--- src/rtl/pipe_sequencer.sv ---
// Pipeline controller: per-stage enables, fetch PC, start/stall/branch/halt-drain sequencing.
// Optional performance counters are built when SEQ_PERF_EN is defined.
module pipe_sequencer #(
  parameter logic [23:0] RESET_VEC    = 24'h000000,
  parameter int          DRAIN_CYCLES = 2
) (
  input  logic        clk,
  input  logic        rst,
  input  logic        run_req,
  input  logic        halt_in,
  input  logic        branch_taken_in,
  input  logic [23:0] branch_target_in,
  input  logic        hazard_in,
  input  logic        mem_req,
  input  logic        mem_ack,
  output logic [23:0] pc_out,
  output logic [4:0]  stage_en,
  output logic        flush_out,
  output logic        bubble_out,
  output logic        halted_out,
  output logic [1:0]  state_out,
  output logic [23:0] cycle_cnt,
  output logic [23:0] stall_cnt
);

  typedef enum logic [1:0] {
    IDLE   = 2'd0,
    RUN    = 2'd1,
    WAIT   = 2'd2,
    HALTED = 2'd3
  } state_t;

  localparam logic [2:0] DRAIN_LOAD = 3'(DRAIN_CYCLES - 1);
  localparam logic [4:0] EN_ALL     = 5'h1F;
  localparam logic [4:0] EN_DRAIN   = 5'b11000;
  localparam logic [4:0] EN_HAZARD  = 5'b11100;

  state_t      state_reg, state_next;
  logic [23:0] pc_reg, pc_next;
  logic [2:0]  drain_reg, drain_next;
  logic        halted_reg, halted_next;
  logic        mem_blocked;

  always_ff @(posedge clk or posedge rst) begin
    if (rst) begin
      state_reg  <= IDLE;
      pc_reg     <= RESET_VEC;
      drain_reg  <= 3'd0;
      halted_reg <= 1'b0;
    end else begin
      state_reg  <= state_next;
      pc_reg     <= pc_next;
      drain_reg  <= drain_next;
      halted_reg <= halted_next;
    end
  end

  // In WAIT only the ack matters; in RUN a fresh request without ack stalls.
  assign mem_blocked = (state_reg == WAIT) ? !mem_ack : (mem_req && !mem_ack);

  always_comb begin
    state_next  = state_reg;
    pc_next     = pc_reg;
    drain_next  = drain_reg;
    halted_next = halted_reg;
    stage_en    = 5'h00;
    flush_out   = 1'b0;
    bubble_out  = 1'b0;
    case (state_reg)
      IDLE: begin
        if (run_req) state_next = RUN;
      end
      RUN, WAIT: begin
        if (mem_blocked) begin
          state_next = WAIT;
        end else begin
          state_next = RUN;
          if (branch_taken_in) begin
            // The branch is older than anything in EX, so it overrides halt and hazard.
            stage_en  = EN_ALL;
            flush_out = 1'b1;
            pc_next   = branch_target_in;
          end else if (halt_in) begin
            stage_en    = EN_DRAIN;
            drain_next  = DRAIN_LOAD;
            halted_next = (DRAIN_LOAD == 3'd0);
            state_next  = HALTED;
          end else if (hazard_in) begin
            stage_en   = EN_HAZARD;
            bubble_out = 1'b1;
          end else begin
            stage_en = EN_ALL;
            pc_next  = pc_reg + 24'd1;
          end
        end
      end
      HALTED: begin
        if (drain_reg != 3'd0) begin
          stage_en    = EN_DRAIN;
          drain_next  = drain_reg - 3'd1;
          halted_next = (drain_reg == 3'd1);
        end else if (halted_reg && run_req) begin
          state_next  = RUN;
          halted_next = 1'b0;
        end
      end
      default: state_next = IDLE;
    endcase
  end

  assign pc_out     = pc_reg;
  assign state_out  = state_reg;
  assign halted_out = halted_reg;

`ifdef SEQ_PERF_EN
  logic [23:0] cycle_cnt_reg, stall_cnt_reg;
  logic        active;

  assign active = (state_reg == RUN) || (state_reg == WAIT);

  always_ff @(posedge clk or posedge rst) begin
    if (rst) begin
      cycle_cnt_reg <= 24'd0;
      stall_cnt_reg <= 24'd0;
    end else if (state_reg == IDLE && run_req) begin
      cycle_cnt_reg <= 24'd0;
      stall_cnt_reg <= 24'd0;
    end else if (active) begin
      cycle_cnt_reg <= cycle_cnt_reg + 24'd1;
      if (stage_en != EN_ALL) stall_cnt_reg <= stall_cnt_reg + 24'd1;
    end
  end

  assign cycle_cnt = cycle_cnt_reg;
  assign stall_cnt = stall_cnt_reg;
`else
  assign cycle_cnt = 24'h0;
  assign stall_cnt = 24'h0;
`endif

endmodule

--- config.mk ---
export PLATFORM = ihp-sg13g2
export DESIGN_NAME = pipe_sequencer
export DESIGN_NICKNAME = d
export VERILOG_FILES = /design/src/rtl/pipe_sequencer.sv
export SDC_FILE = /design/constraint.sdc
export NUM_CORES = 1
export LEC_CHECK = 0
export BUFFER_PORTS_ARGS = -buffer_cell sg13g2_buf_2
export CAP_MARGIN = 20
export CORE_ASPECT_RATIO = 0.6
export CORE_UTILIZATION = 49
export DETAILED_ROUTE_END_ITERATION = 7
export PLACE_DENSITY = 0.79
export SLEW_MARGIN = 10
export SYNTH_ARGS = -nofsm -noshare
export SYNTH_HDL_FRONTEND = slang
export SYNTH_SLANG_ARGS = --single-unit
--- constraint.sdc ---
create_clock -name clk -period 1.95 [get_ports clk]
set_clock_uncertainty 0.15 [all_clocks]
set_input_delay 0.195 -clock clk [delete_from_list [all_inputs] [get_ports clk]]
set_output_delay 0.195 -clock clk [all_outputs]
set_load 0.01 [all_outputs]
## After elaboration in Yosys (flattened, before gate mapping)

Index checks and enable logic that the tools add are counted.

- $add $sub $neg: 2
- Multipliers: 0
- Divide/modulo/power cells: 0
- $lt $le $gt $ge: 0
- Equality and inequality tests: 14
- Shifts and indexed selects: 0
- Multiplexer cells: 36
- Bitwise operators: 1
- Reduce and logical (&&, ||, !) cells: 11

Operators by type and width:

| kind | number |
|---|---|
| 24-bit two-way mux | 3 |
| 24-bit by 1-bit adder with 24-bit output, second input constant | 1 |
| 3-bit two-way mux | 6 |
| 2-bit inequality test, second input constant | 8 |
| 1-bit two-way mux | 14 |
| 2-bit two-way mux | 7 |
| 5-bit two-way mux | 2 |
| 5-bit case mux with 2 select lines | 1 |
| 5-bit AND reduction | 2 |
| 2-bit case mux with 3 select lines | 1 |
| 3-bit case mux with 2 select lines | 1 |
| 2-bit == test, second input constant | 2 |
| 4-bit AND reduction | 1 |
| 3-bit by 1-bit == test with 1-bit output, second input constant | 1 |
| 3-bit inequality test, second input constant | 1 |
| 3-bit AND reduction | 1 |
| 3-bit nonzero test | 1 |
| 3-bit by 1-bit subtractor with 3-bit output, second input constant | 1 |
| 2-bit by 1-bit == test with 1-bit output, second input constant | 1 |
| 1-bit logical AND | 2 |
| 2-bit zero test | 1 |
| 2-bit by 1-bit inequality test with 1-bit output, second input constant | 1 |
| 1-bit case mux with 2 select lines | 1 |
| 2-bit nonzero test | 1 |
| 3 further kinds | 3 |

- Bits in registers: 30
- Bits in latches: 0
- RAM bits: 0
- Bits in read-only memories: 0
- Input port bits: 32
- Output and inout port bits: 82
- Word-level logic and storage cells: 68
- Memories: 0

## Logic depth before layout (Yosys ltp)

Gate-level depths: netlist (run 1).

- Depth in word-level cells: 5
- Mapped depth: 9
- Depth with buffers taken out: 6

## Worst setup path after synthesis (run 1)

OpenSTA, ideal clock, no wires.

- Path kind: register to output
- From: register state_reg[1] (netlist: state_out[1])
- To: output port stage_en[1]
- Arrival: 1.211 ns
- Data required time: 1.605 ns
- Path slack: 0.394 ns
- Cell stages (with the launch flop): 9
- Path buffers: 4
- Path through: dfrbpq_1 > nor2b_1 > a22oi_1 > buf_1 > or2_1 > buf_1 > inv_1 > buf_1 > buf_1

- Longest elaborated chain between the ends: 4
- Elaborated cells on any way between the ends: 7
- Those cells by class: eq/ne (3); mux (3); reduce/logical (1)

RTL lines:

| what | line | RTL |
|---|---|---|
| start, declared | 38 | `state_t state_reg, state_next;` |
| start signal, assigned | 51 | `state_reg <= state_next;` |
| 2-bit == test | 59, 69 |  |
| 1-bit two-way mux | 59 | `assign mem_blocked = (state_reg == WAIT) ? !mem_ack : (mem_req && !mem_ack);` |
| 5-bit two-way mux | 74 | `if (mem_blocked) begin` |
| 5-bit case mux with 2 select lines (*) | 69 | `case (state_reg)` |
| end, declared | 17 | `output logic [4:0] stage_en,` |

Every way passes the cells marked *; elsewhere a longest branch is shown, timed or not.

## Worst setup path in the final report (run 1)

Same ends and word-level chain as after synthesis.

==> results of run 1 <==
[cell usage in the layout (no fill, tap or decap), types with 10 or more instances in the layout]
cell type  Yosys  layout
nand3_1       14      14
tielo          1      48
o21ai_1       45      45
a22oi_1       15      15
nand2_1       20      20
buf_1         65      23
nand2b_1      13      13
nor3_1        10      10
a21oi_1       22      22
nor2_1        19      19
buf_2          1      65
dfrbpq_1      30      30
inv_1         20      22
[critical path, stage by stage, from the launching register on]
cell,delay [ns]
dfrbpq_1,0.25
nor2b_1,0.19
a22oi_1,0.11
or2_1,0.13
inv_1,0.13
buf_1,0.20
buf_2,0.13
[power by group through the flow]
stage | combinational (mW) | sequential, mW | clock [mW]
finish | 0.892 | 1.34 | 0.324
global route | 0.987 | 1.37 | 0.359
CTS | 0.888 | 1.33 | 0.329
detailed placement | 0.879 | 1.34 | 0
global placement | 0.869 | 1.33 | 0
floorplan | 0.493 | 1.35 | 0
[layer usage]
metal	up-vias	track usage, %
Metal3	46	15.4
Metal2	1036	18.6
Metal5	-	0
Metal1	1182	-
Metal4	2	0
[final cells by class]
class                   count  area share (%)
flip-flops and latches     30            31.1
multi-input cells         199            40.2
clock inverters             2           0.231
clock buffers               9            2.77
inverters                  20            2.31
repair buffers             88            16.0
tie cells                  48            7.38
[final timing paths]
check                                      endpoint                     start  slack, ns  cells after the start
max                                     stage_en[1]  state_out[1]$_DFFE_PP0P_       0.24                      6
max reg2reg                  pc_out[13]$_DFFE_PP0P_     pc_out[2]$_DFFE_PP0P_       0.37                      6
max in group asynchronous     pc_out[9]$_DFFE_PP0P_                       rst       1.19                      3
min reg2reg                   pc_out[5]$_DFFE_PP0P_     pc_out[5]$_DFFE_PP0P_       0.15                      2
min in group asynchronous  state_out[0]$_DFFE_PP0P_                       rst       0.16                      2
min                           pc_out[0]$_DFFE_PP0P_       branch_target_in[0]       0.03                      3
[stage by stage]
step	instances	total power, mW	hold slack, ns
finish	396	2.56	0.0258
global route	396	2.72	0.0228
CTS	396	2.55	0.0183
detailed placement	385	2.22	0.142
global placement	385	2.20	0.140
floorplan	363	1.84	0.124
[cells by family (layout without fill, tap and decap cells)]
family,Yosys count,after routing,synth area share (%)
AO/OA/AOI/OAI,87,87,21.1
other,1,48,0.183
buffers and inverters,86,119,14.9
AND/OR/NAND/NOR,112,112,26.7
flip-flops,30,30,37.1
==> results.yml, run 1 <==
clocking:
  cts_setup_buffers: 0
  path_clk_slew_ns: 0.04
  cts_resized: 0
  cts_tree: "built"
  root_buffer: "buf_4"
  clkLatencyLatePin_ns: 0.22
  cts_hold_buf: 0
  cts_buffers: 9
  htreeDepth: 3
  clockBufferDepth: 2
  clock_sinks: 30
die:
  nWellTaps: 0
  die_h_um: 105
  dieArea_um2: 15800
  initial_core_util_pct: 50.3
  row_count: 18
  die_w_um: 151
  fp.coreArea_um2: 7870
  io_pins: 114
flow_run:
  drv_cap: 0
route:
  highest_layer: "Metal5"
  drc_errors: 0
  detail_route.vias_per_cell: 5.72
  wirelength_mm: 9.91
  firstDrtPassIters: 4
  drt_iter0_markers: 190
  drt-metal2-wl_mm: 4.71
  postRouteAntennaNets: 0
  wl_metal4_um: 217
  vias: 2266
  wl_per_cell_um: 25.0
  metal3_length_mm: 4.96
grt:
  globalRouteOverflowTotal: 0
  antenna_found_initial: 0
  grt_start_max_net_pins: 9
  grt.total_usage_pct: 8.45
  grt_pass1_vias: 2450
  grt_pass1_wl_mm: 15.1
power:
  vdd_drop_max_mv: 5.75
  power-per-cell-area_nw_per_um2: 542
  power.internal_mw: 1.69
  swShare_pct: 34.1
  clockPowerShare_pct: 12.7
  power.leakage_nw: 212
  seq_power_share_pct: 52.4
  power.switching_mw: 0.871
  combPwrFrac_pct: 34.9
layout:
  multiInputGateArea_um2: 1900
  post_route_cells_drive_above_1_share_pct: 19.7
  final_area_um2: 4720
  area_growth_pct: 19.1
  register_area_um2: 1470
  layout.nets: 428
  diodes: 0
  final_util_pct: 60.0
  largest_register_ffs: 24
  fillerInstances: 462
sta:
  drv_fanout: 0
  setup_slack_ns: 0.242
  grt_setup_unrepaired: "no"
  fin_tns_setup_ns: 0
  slew_violations: 0
  period_minus_slack_ns: 1.71
  hold_viol: 0
  period_share_pct: 87.6
  timing.max_slew.rel_slack_pct: 88.3
  setup_violations: 0
  max_clock_freq_mhz: 586
  tightest_slew_ns: 0.294
setup_path:
  critPathKind: "reg2out"
  end_kind: "primary output"
  cp_max_fo: 8
  arrival_ns: 1.36
  start_kind: "flip-flop"
  crit_required_ns: 1.60
yosys:
  seq_area_frac_synth_pct: 37.1
  synth_top_area_cell: "dfrbpq_1"
  synth_seq_cells: 30
  synthFlopType: "dfrbpq_1"
  synth_cells: 316
  synth.top_cells.by_area: "dfrbpq_1, buf_1, o21ai_1"
  syn-cell-area_um2: 3960
  ys_types: 27
  yosysWarnings: 1
  yosys-top-cells-count: "buf_1, o21ai_1, dfrbpq_1, a21oi_1"
  synth.top_cell.area_share_pct: 37.1
  syn_area_per_cell_um2: 12.5
  yosysMostFrequentCell: "buf_1"
place:
  place_congestion: 0.526
  pre_cts_ws_ns: 0.399
  detailed_place_hpwl_mm: 8.13
  post_dp_cell_area_um2: 4580
  io_buffers: 65
min_path:
  hold_class: "in2reg"
status:
  status: "finished, final reports clean"
(Power assumes the default switching activity.)
==> run 2: changes to the inputs <==
--- a/config.mk
+++ b/config.mk
@@ -9,7 +9,8 @@
 export CAP_MARGIN = 20
 export CORE_ASPECT_RATIO = 0.6
-export CORE_UTILIZATION = 49
+export CORE_UTILIZATION = 50
+export CTS_CLUSTER_DIAMETER = 100
 export DETAILED_ROUTE_END_ITERATION = 7
-export PLACE_DENSITY = 0.79
+export PLACE_DENSITY = 0.8
 export SLEW_MARGIN = 10
 export SYNTH_ARGS = -nofsm -noshare
==> constraint.sdc (replaced) <==
create_clock -name clk -period 2 [get_ports clk]
set_clock_uncertainty 0.15 [all_clocks]
set_input_delay 0.1 -clock clk [delete_from_list [all_inputs] [get_ports clk]]
set_output_delay 0.1 -clock clk [all_outputs]
set_load 0.01 [all_outputs]
==> results.yml, run 2 (synthesized netlist as in run 1, its figures left out) <==
setup_path:
  start_kind: "flip-flop"
  critPathKind: "reg2out"
  crit_required_ns: 1.75
  cp_max_fo: 8
  r2r_start: "pc_out[0]$_DFFE_PP0P_"
  end_kind: "primary output"
  arrival_ns: 1.43
  regToRegEndpoint: "pc_out[11]$_DFFE_PP0P_"
  reg2reg_setup_slack_ns: 0.36
  rr_worst_depth: 6
die:
  die_w_um: 150
  fp.coreArea_um2: 7340
  initial_core_util_pct: 54.0
  dieArea_um2: 15600
  row_count: 17
  die_h_um: 104
  nWellTaps: 0
  io_pins: 114
layout:
  final_common_cell: "buf_2"
  layout_common_cells: "buf_2, tielo, o21ai_1, dfrbpq_1, buf_1"
  final_util_pct: 69.1
  post_route_cells_drive_above_1_share_pct: 18.7
  area_growth_pct: 28.0
  largest_register_ffs: 24
  layout.nets: 450
  diodes: 0
grt:
  grt_start_max_net_pins: 9
  antenna_found_initial: 0
  grt_pass1_wl_mm: 16.1
  globalRouteOverflowTotal: 0
  grt_pass1_vias: 2480
  grt.total_usage_pct: 9.14
clocking:
  clockBufferDepth: 2
  cts_setup_buffers: 0
  cts_hold_buf: 21
  cts_resized: 0
  htreeDepth: 3
  cts_buffers: 9
  clkLatencyLatePin_ns: 0.23
  root_buffer: "buf_4"
  clock_sinks: 30
  path_clk_slew_ns: 0.04
  cts_tree: "built"
sta:
  timing.max_slew.rel_slack_pct: 85.2
  fin_tns_setup_ns: 0
  slew_violations: 0
  hold_viol: 0
  max_clock_freq_mhz: 596
  drv_fanout: 0
  period_share_pct: 83.9
  setup_slack_ns: 0.321
  period_minus_slack_ns: 1.68
  setup_violations: 0
  tightest_slew_ns: 0.372
  grt_setup_unrepaired: "no"
route:
  drc_errors: 0
  firstDrtPassIters: 4
  vias: 2417
  postRouteAntennaNets: 0
  detail_route.vias_per_cell: 5.78
  wl_per_cell_um: 25.3
  wirelength_mm: 10.6
  drt_iter0_markers: 163
flow_run:
  drv_cap: 0
power:
  power-per-cell-area_nw_per_um2: 498
  power.leakage_nw: 172
  vdd_drop_max_mv: 7.23
place:
  detailed_place_hpwl_mm: 8.30
  io_buffers: 65
  place_congestion: 0.525
  pre_cts_ws_ns: 0.420
status:
  status: "finished, final reports clean"
min_path:
  hold_class: "in2async"
[run 2: cell type report]
type | count | area, um2
clock inverter | 2 | 10.9
clock buffer | 9 | 131
timing repair buffer | 110 | 1110
fill | 369 | 2270
tie | 48 | 348
inverter | 20 | 109
sequential | 30 | 1470
multi-input combinational | 199 | 1900
[run 2: critical path, stage by stage (launching register included)]
cell	delay, ns
dfrbpq_1	0.25
nor2b_1	0.19
a22oi_1	0.11
or2_1	0.13
inv_1	0.09
buf_1	0.18
buf_1	0.14
buf_2	0.10
[run 2: routing by layer]
metal   global-route usage (%)  vias to the layer above  wire, um
Metal5                       0                        -        32
Metal4                       0                        4       372
Metal3                    16.5                       90      5260
Metal2                    20.4                     1097      4910
Metal1                       -                     1226         -
[run 2: how the worst max path moves through the flow]
stage,cells after the start,slack [ns],from,to
6_report,7,0.32,state_out[1]$_DFFE_PP0P_,stage_en[1]
5_1_grt,6,0.20,pc_out[0]$_DFFE_PP0P_,pc_out[13]$_DFFE_PP0P_
4_1_cts,7,0.35,state_out[1]$_DFFE_PP0P_,stage_en[1]
3_5_place_dp,6,0.42,pc_out[0]$_DFFE_PP0P_,pc_out[11]$_DFFE_PP0P_
3_3_place_gp,5,0.51,pc_out[0]$_DFFE_PP0P_,pc_out[23]$_DFFE_PP0P_
2_1_floorplan,6,0.49,pc_out[0]$_DFFE_PP0P_,pc_out[23]$_DFFE_PP0P_
[run 2: report_power, final]
part	internal [mW]	switching, mW	total, mW
clock	0.167	0.150	0.318
sequential	1.13	0.182	1.31
combinational	0.377	0.524	0.900
[run 2: through the flow]
step	hold WS, ns	cell area [um2]	instances	total power [mW]
3_5_place_dp	0.141	4590	386	2.17
3_3_place_gp	0.135	4590	386	2.14
4_1_cts	0.00539	5070	418	2.51
2_1_floorplan	0.0703	4300	363	1.79
5_1_grt	0.00777	5070	418	2.68
6_report	0.0208	5070	418	2.53
==> run 3: changes to the inputs <==
ABC_AREA = 1   (was default)
CORE_UTILIZATION = 48   (was 50)
PLACE_DENSITY = 0.79   (was 0.8)
clock period = 1.65 ns   (was 2 ns; I/O delays follow)
==> results.yml, run 3 <==
status:
  status: "finished with violations"
  violations: "negative setup slack"
die:
  die_w_um: 149
  io_pins: 114
  row_count: 17
  dieArea_um2: 15400
  die_h_um: 103
  nWellTaps: 0
  fp.coreArea_um2: 7280
  initial_core_util_pct: 51.3
clocking:
  clkLatencyLatePin_ns: 0.23
  cts_tree: "built"
  htreeDepth: 3
  clockBufferDepth: 2
  cts_buffers: 9
  clock_sinks: 30
  root_buffer: "buf_4"
  path_clk_slew_ns: 0.04
layout:
  final_util_pct: 71.1
  area_growth_pct: 38.5
  diodes: 0
  final_area_um2: 5170
  fillerInstances: 373
  layout.nets: 473
  largest_register_ffs: 24
  final_cells: 441
  post_route_cells_drive_above_1_share_pct: 23.4
  layout_common_cells: "buf_2, tielo, nand2_1, buf_1, inv_1"
  final_common_cell: "buf_2"
grt:
  grt_start_max_net_pins: 9
  grt_pass1_vias: 2217
  grt.total_usage_pct: 8.53
  antenna_found_initial: 0
  globalRouteOverflowTotal: 0
  grt_pass1_wl_mm: 14.6
route:
  drc_errors: 0
  postRouteAntennaNets: 0
  wl_per_cell_um: 22.2
  metal3_length_mm: 4.34
  detail_route.vias_per_cell: 5.13
  drt_iter0_markers: 101
  vias: 2261
  drt-metal2-wl_mm: 5.22
  firstDrtPassIters: 4
  wirelength_mm: 9.77
  wl_metal4_um: 219
flow_run:
  drv_cap: 0
setup_path:
  arrival_ns: 1.65
  critPathTopFamily: "simple AND/OR/NAND/NOR gates"
  path_cells: "nand2_2 > nor3_2 > nand4_1 > nor3_2 > nand4_1 > buf_2 > nor3_2 > nand3_1 > nand2_1 > nand3_1 > nand2_1 > nand2_1"
  cp_max_fo: 7
  start_kind: "flip-flop"
  critPathKind: "reg2reg"
  slowest_stage: "dfrbpq_2"
  critPathMaxStageDelay_ns: 0.19
  end_kind: "flip-flop"
  crit_required_ns: 1.61
  crit_buf_inv: 1
yosys:
  synth_seq_cells: 30
  synth_cells: 304
  synth.top_cell.area_share_pct: 39.3
  yosysMostFrequentCell: "buf_1"
  syn_area_per_cell_um2: 12.3
  yosys-top-cells-count: "buf_1, nand2_1, inv_1, a21oi_1, dfrbpq_1"
  syn-cell-area_um2: 3740
  yosysWarnings: 1
  synthFlopType: "dfrbpq_1"
  synth_top_area_cell: "dfrbpq_1"
  seq_area_frac_synth_pct: 39.3
  ys_types: 23
  synth.top_cells.by_area: "dfrbpq_1, buf_1, nand2_1"
sta:
  period_minus_slack_ns: 1.69
  timing.max_slew.rel_slack_pct: 90.7
  slew_violations: 0
  hold_viol: 0
  setup_violations: 6
  max_clock_freq_mhz: 592
  period_share_pct: 102
  grt_setup_unrepaired: "yes"
  drv_fanout: 0
  tightest_slew_ns: 0.233
  setup_slack_ns: -0.0383
min_path:
  hold_class: "in2reg"
power:
  vdd_drop_max_mv: 10.9
  power-per-cell-area_nw_per_um2: 684
  power.total_mw: 3.54
  power.leakage_nw: 163
place:
  dpl.cell_count: 382
  detailed_place_hpwl_mm: 7.48
  post_dp_cell_area_um2: 4370
  io_buffers: 65
  pre_cts_ws_ns: -0.109
  place_congestion: 0.528
==> run 3: worst reg2reg max path: cells and delay by family, from the launching register on <==
family | cells | stage delay, ns
buffers and inverters | 1 | 0.12
AND/OR/NAND/NOR | 11 | 1.11
flip-flops | 1 | 0.19
==> run 3: final timing paths <==
check / slack (ns) / cells past startpoint / endpoint / start
max: -0.04 / 12 / pc_out[22]$_DFFE_PP0P_ / pc_out[1]$_DFFE_PP0P_
min: 0.004 / 4 / state_out[1]$_DFFE_PP0P_ / mem_ack
max reg2reg: -0.04 / 12 / pc_out[22]$_DFFE_PP0P_ / pc_out[1]$_DFFE_PP0P_
min reg2reg: 0.14 / 2 / drain_reg[2]$_DFFE_PP0P_ / drain_reg[2]$_DFFE_PP0P_
max in group asynchronous: 1.03 / 3 / pc_out[18]$_DFFE_PP0P_ / rst
min in group asynchronous: 0.02 / 2 / state_out[0]$_DFFE_PP0P_ / rst
==> run 3: repair_timing <==
item | 4_1_cts | 5_1_grt
hold buffers | 27 | 0
endpoints found under the hold margin | 25 | 0
resized for setup | 7 | 15
setup endpoints to repair | 11 | 22
setup buffers | 19 | 10
pin swaps | 0 | 1
==> run 3: through the flow <==
stage / setup TNS [ns] / hold slack [ns]
after floorplan: -0.00434 / 0.0406
after global placement: 0 / 0.114
after detailed placement: -0.515 / 0.116
after CTS: -0.0189 / 0.000216
after global routing: -1.40 / 0.00504
final: -0.142 / 0.00429
==> run 3: power by group <==
part / total, mW / internal [mW] / switching (mW)
combinational: 1.50 / 0.649 / 0.855
sequential: 1.65 / 1.46 / 0.197
clock: 0.381 / 0.202 / 0.178
total: 3.54 / 2.31 / 1.23
==> run 3: kinds of logic (layout without fill, tap and decap cells) <==
logic type	count (synthesis)	after routing	share of synthesized area (%)
other	1	48	0.194
buffers and inverters	98	188	19.0
AND/OR/NAND/NOR	107	107	24.0
XOR/XNOR	2	2	0.777
AO/OA/AOI/OAI	66	66	16.7
flip-flops	30	30	39.3
==> run 3: metal layers <==
metal | global-route usage (%) | share of wire [%] | vias to the layer above
Metal4 | 0.0599 | 2.2 | 0
Metal1 | - | - | 1189
Metal2 | 21.7 | 53 | 1017
Metal5 | 0 | 0 | -
Metal3 | 13.3 | 44 | 55
==> run 3: area by class of cell <==
class / count / area [um2] / share of cell area, %
Clock buffer: 9 / 131 / 2.53
Inverter: 38 / 216 / 4.17
Timing Repair Buffer: 139 / 1400 / 27.0
Multi-Input combinational cell: 175 / 1590 / 30.8
Tie cell: 48 / 348 / 6.73
Clock inverter: 2 / 10.9 / 0.210
Sequential cell: 30 / 1480 / 28.6
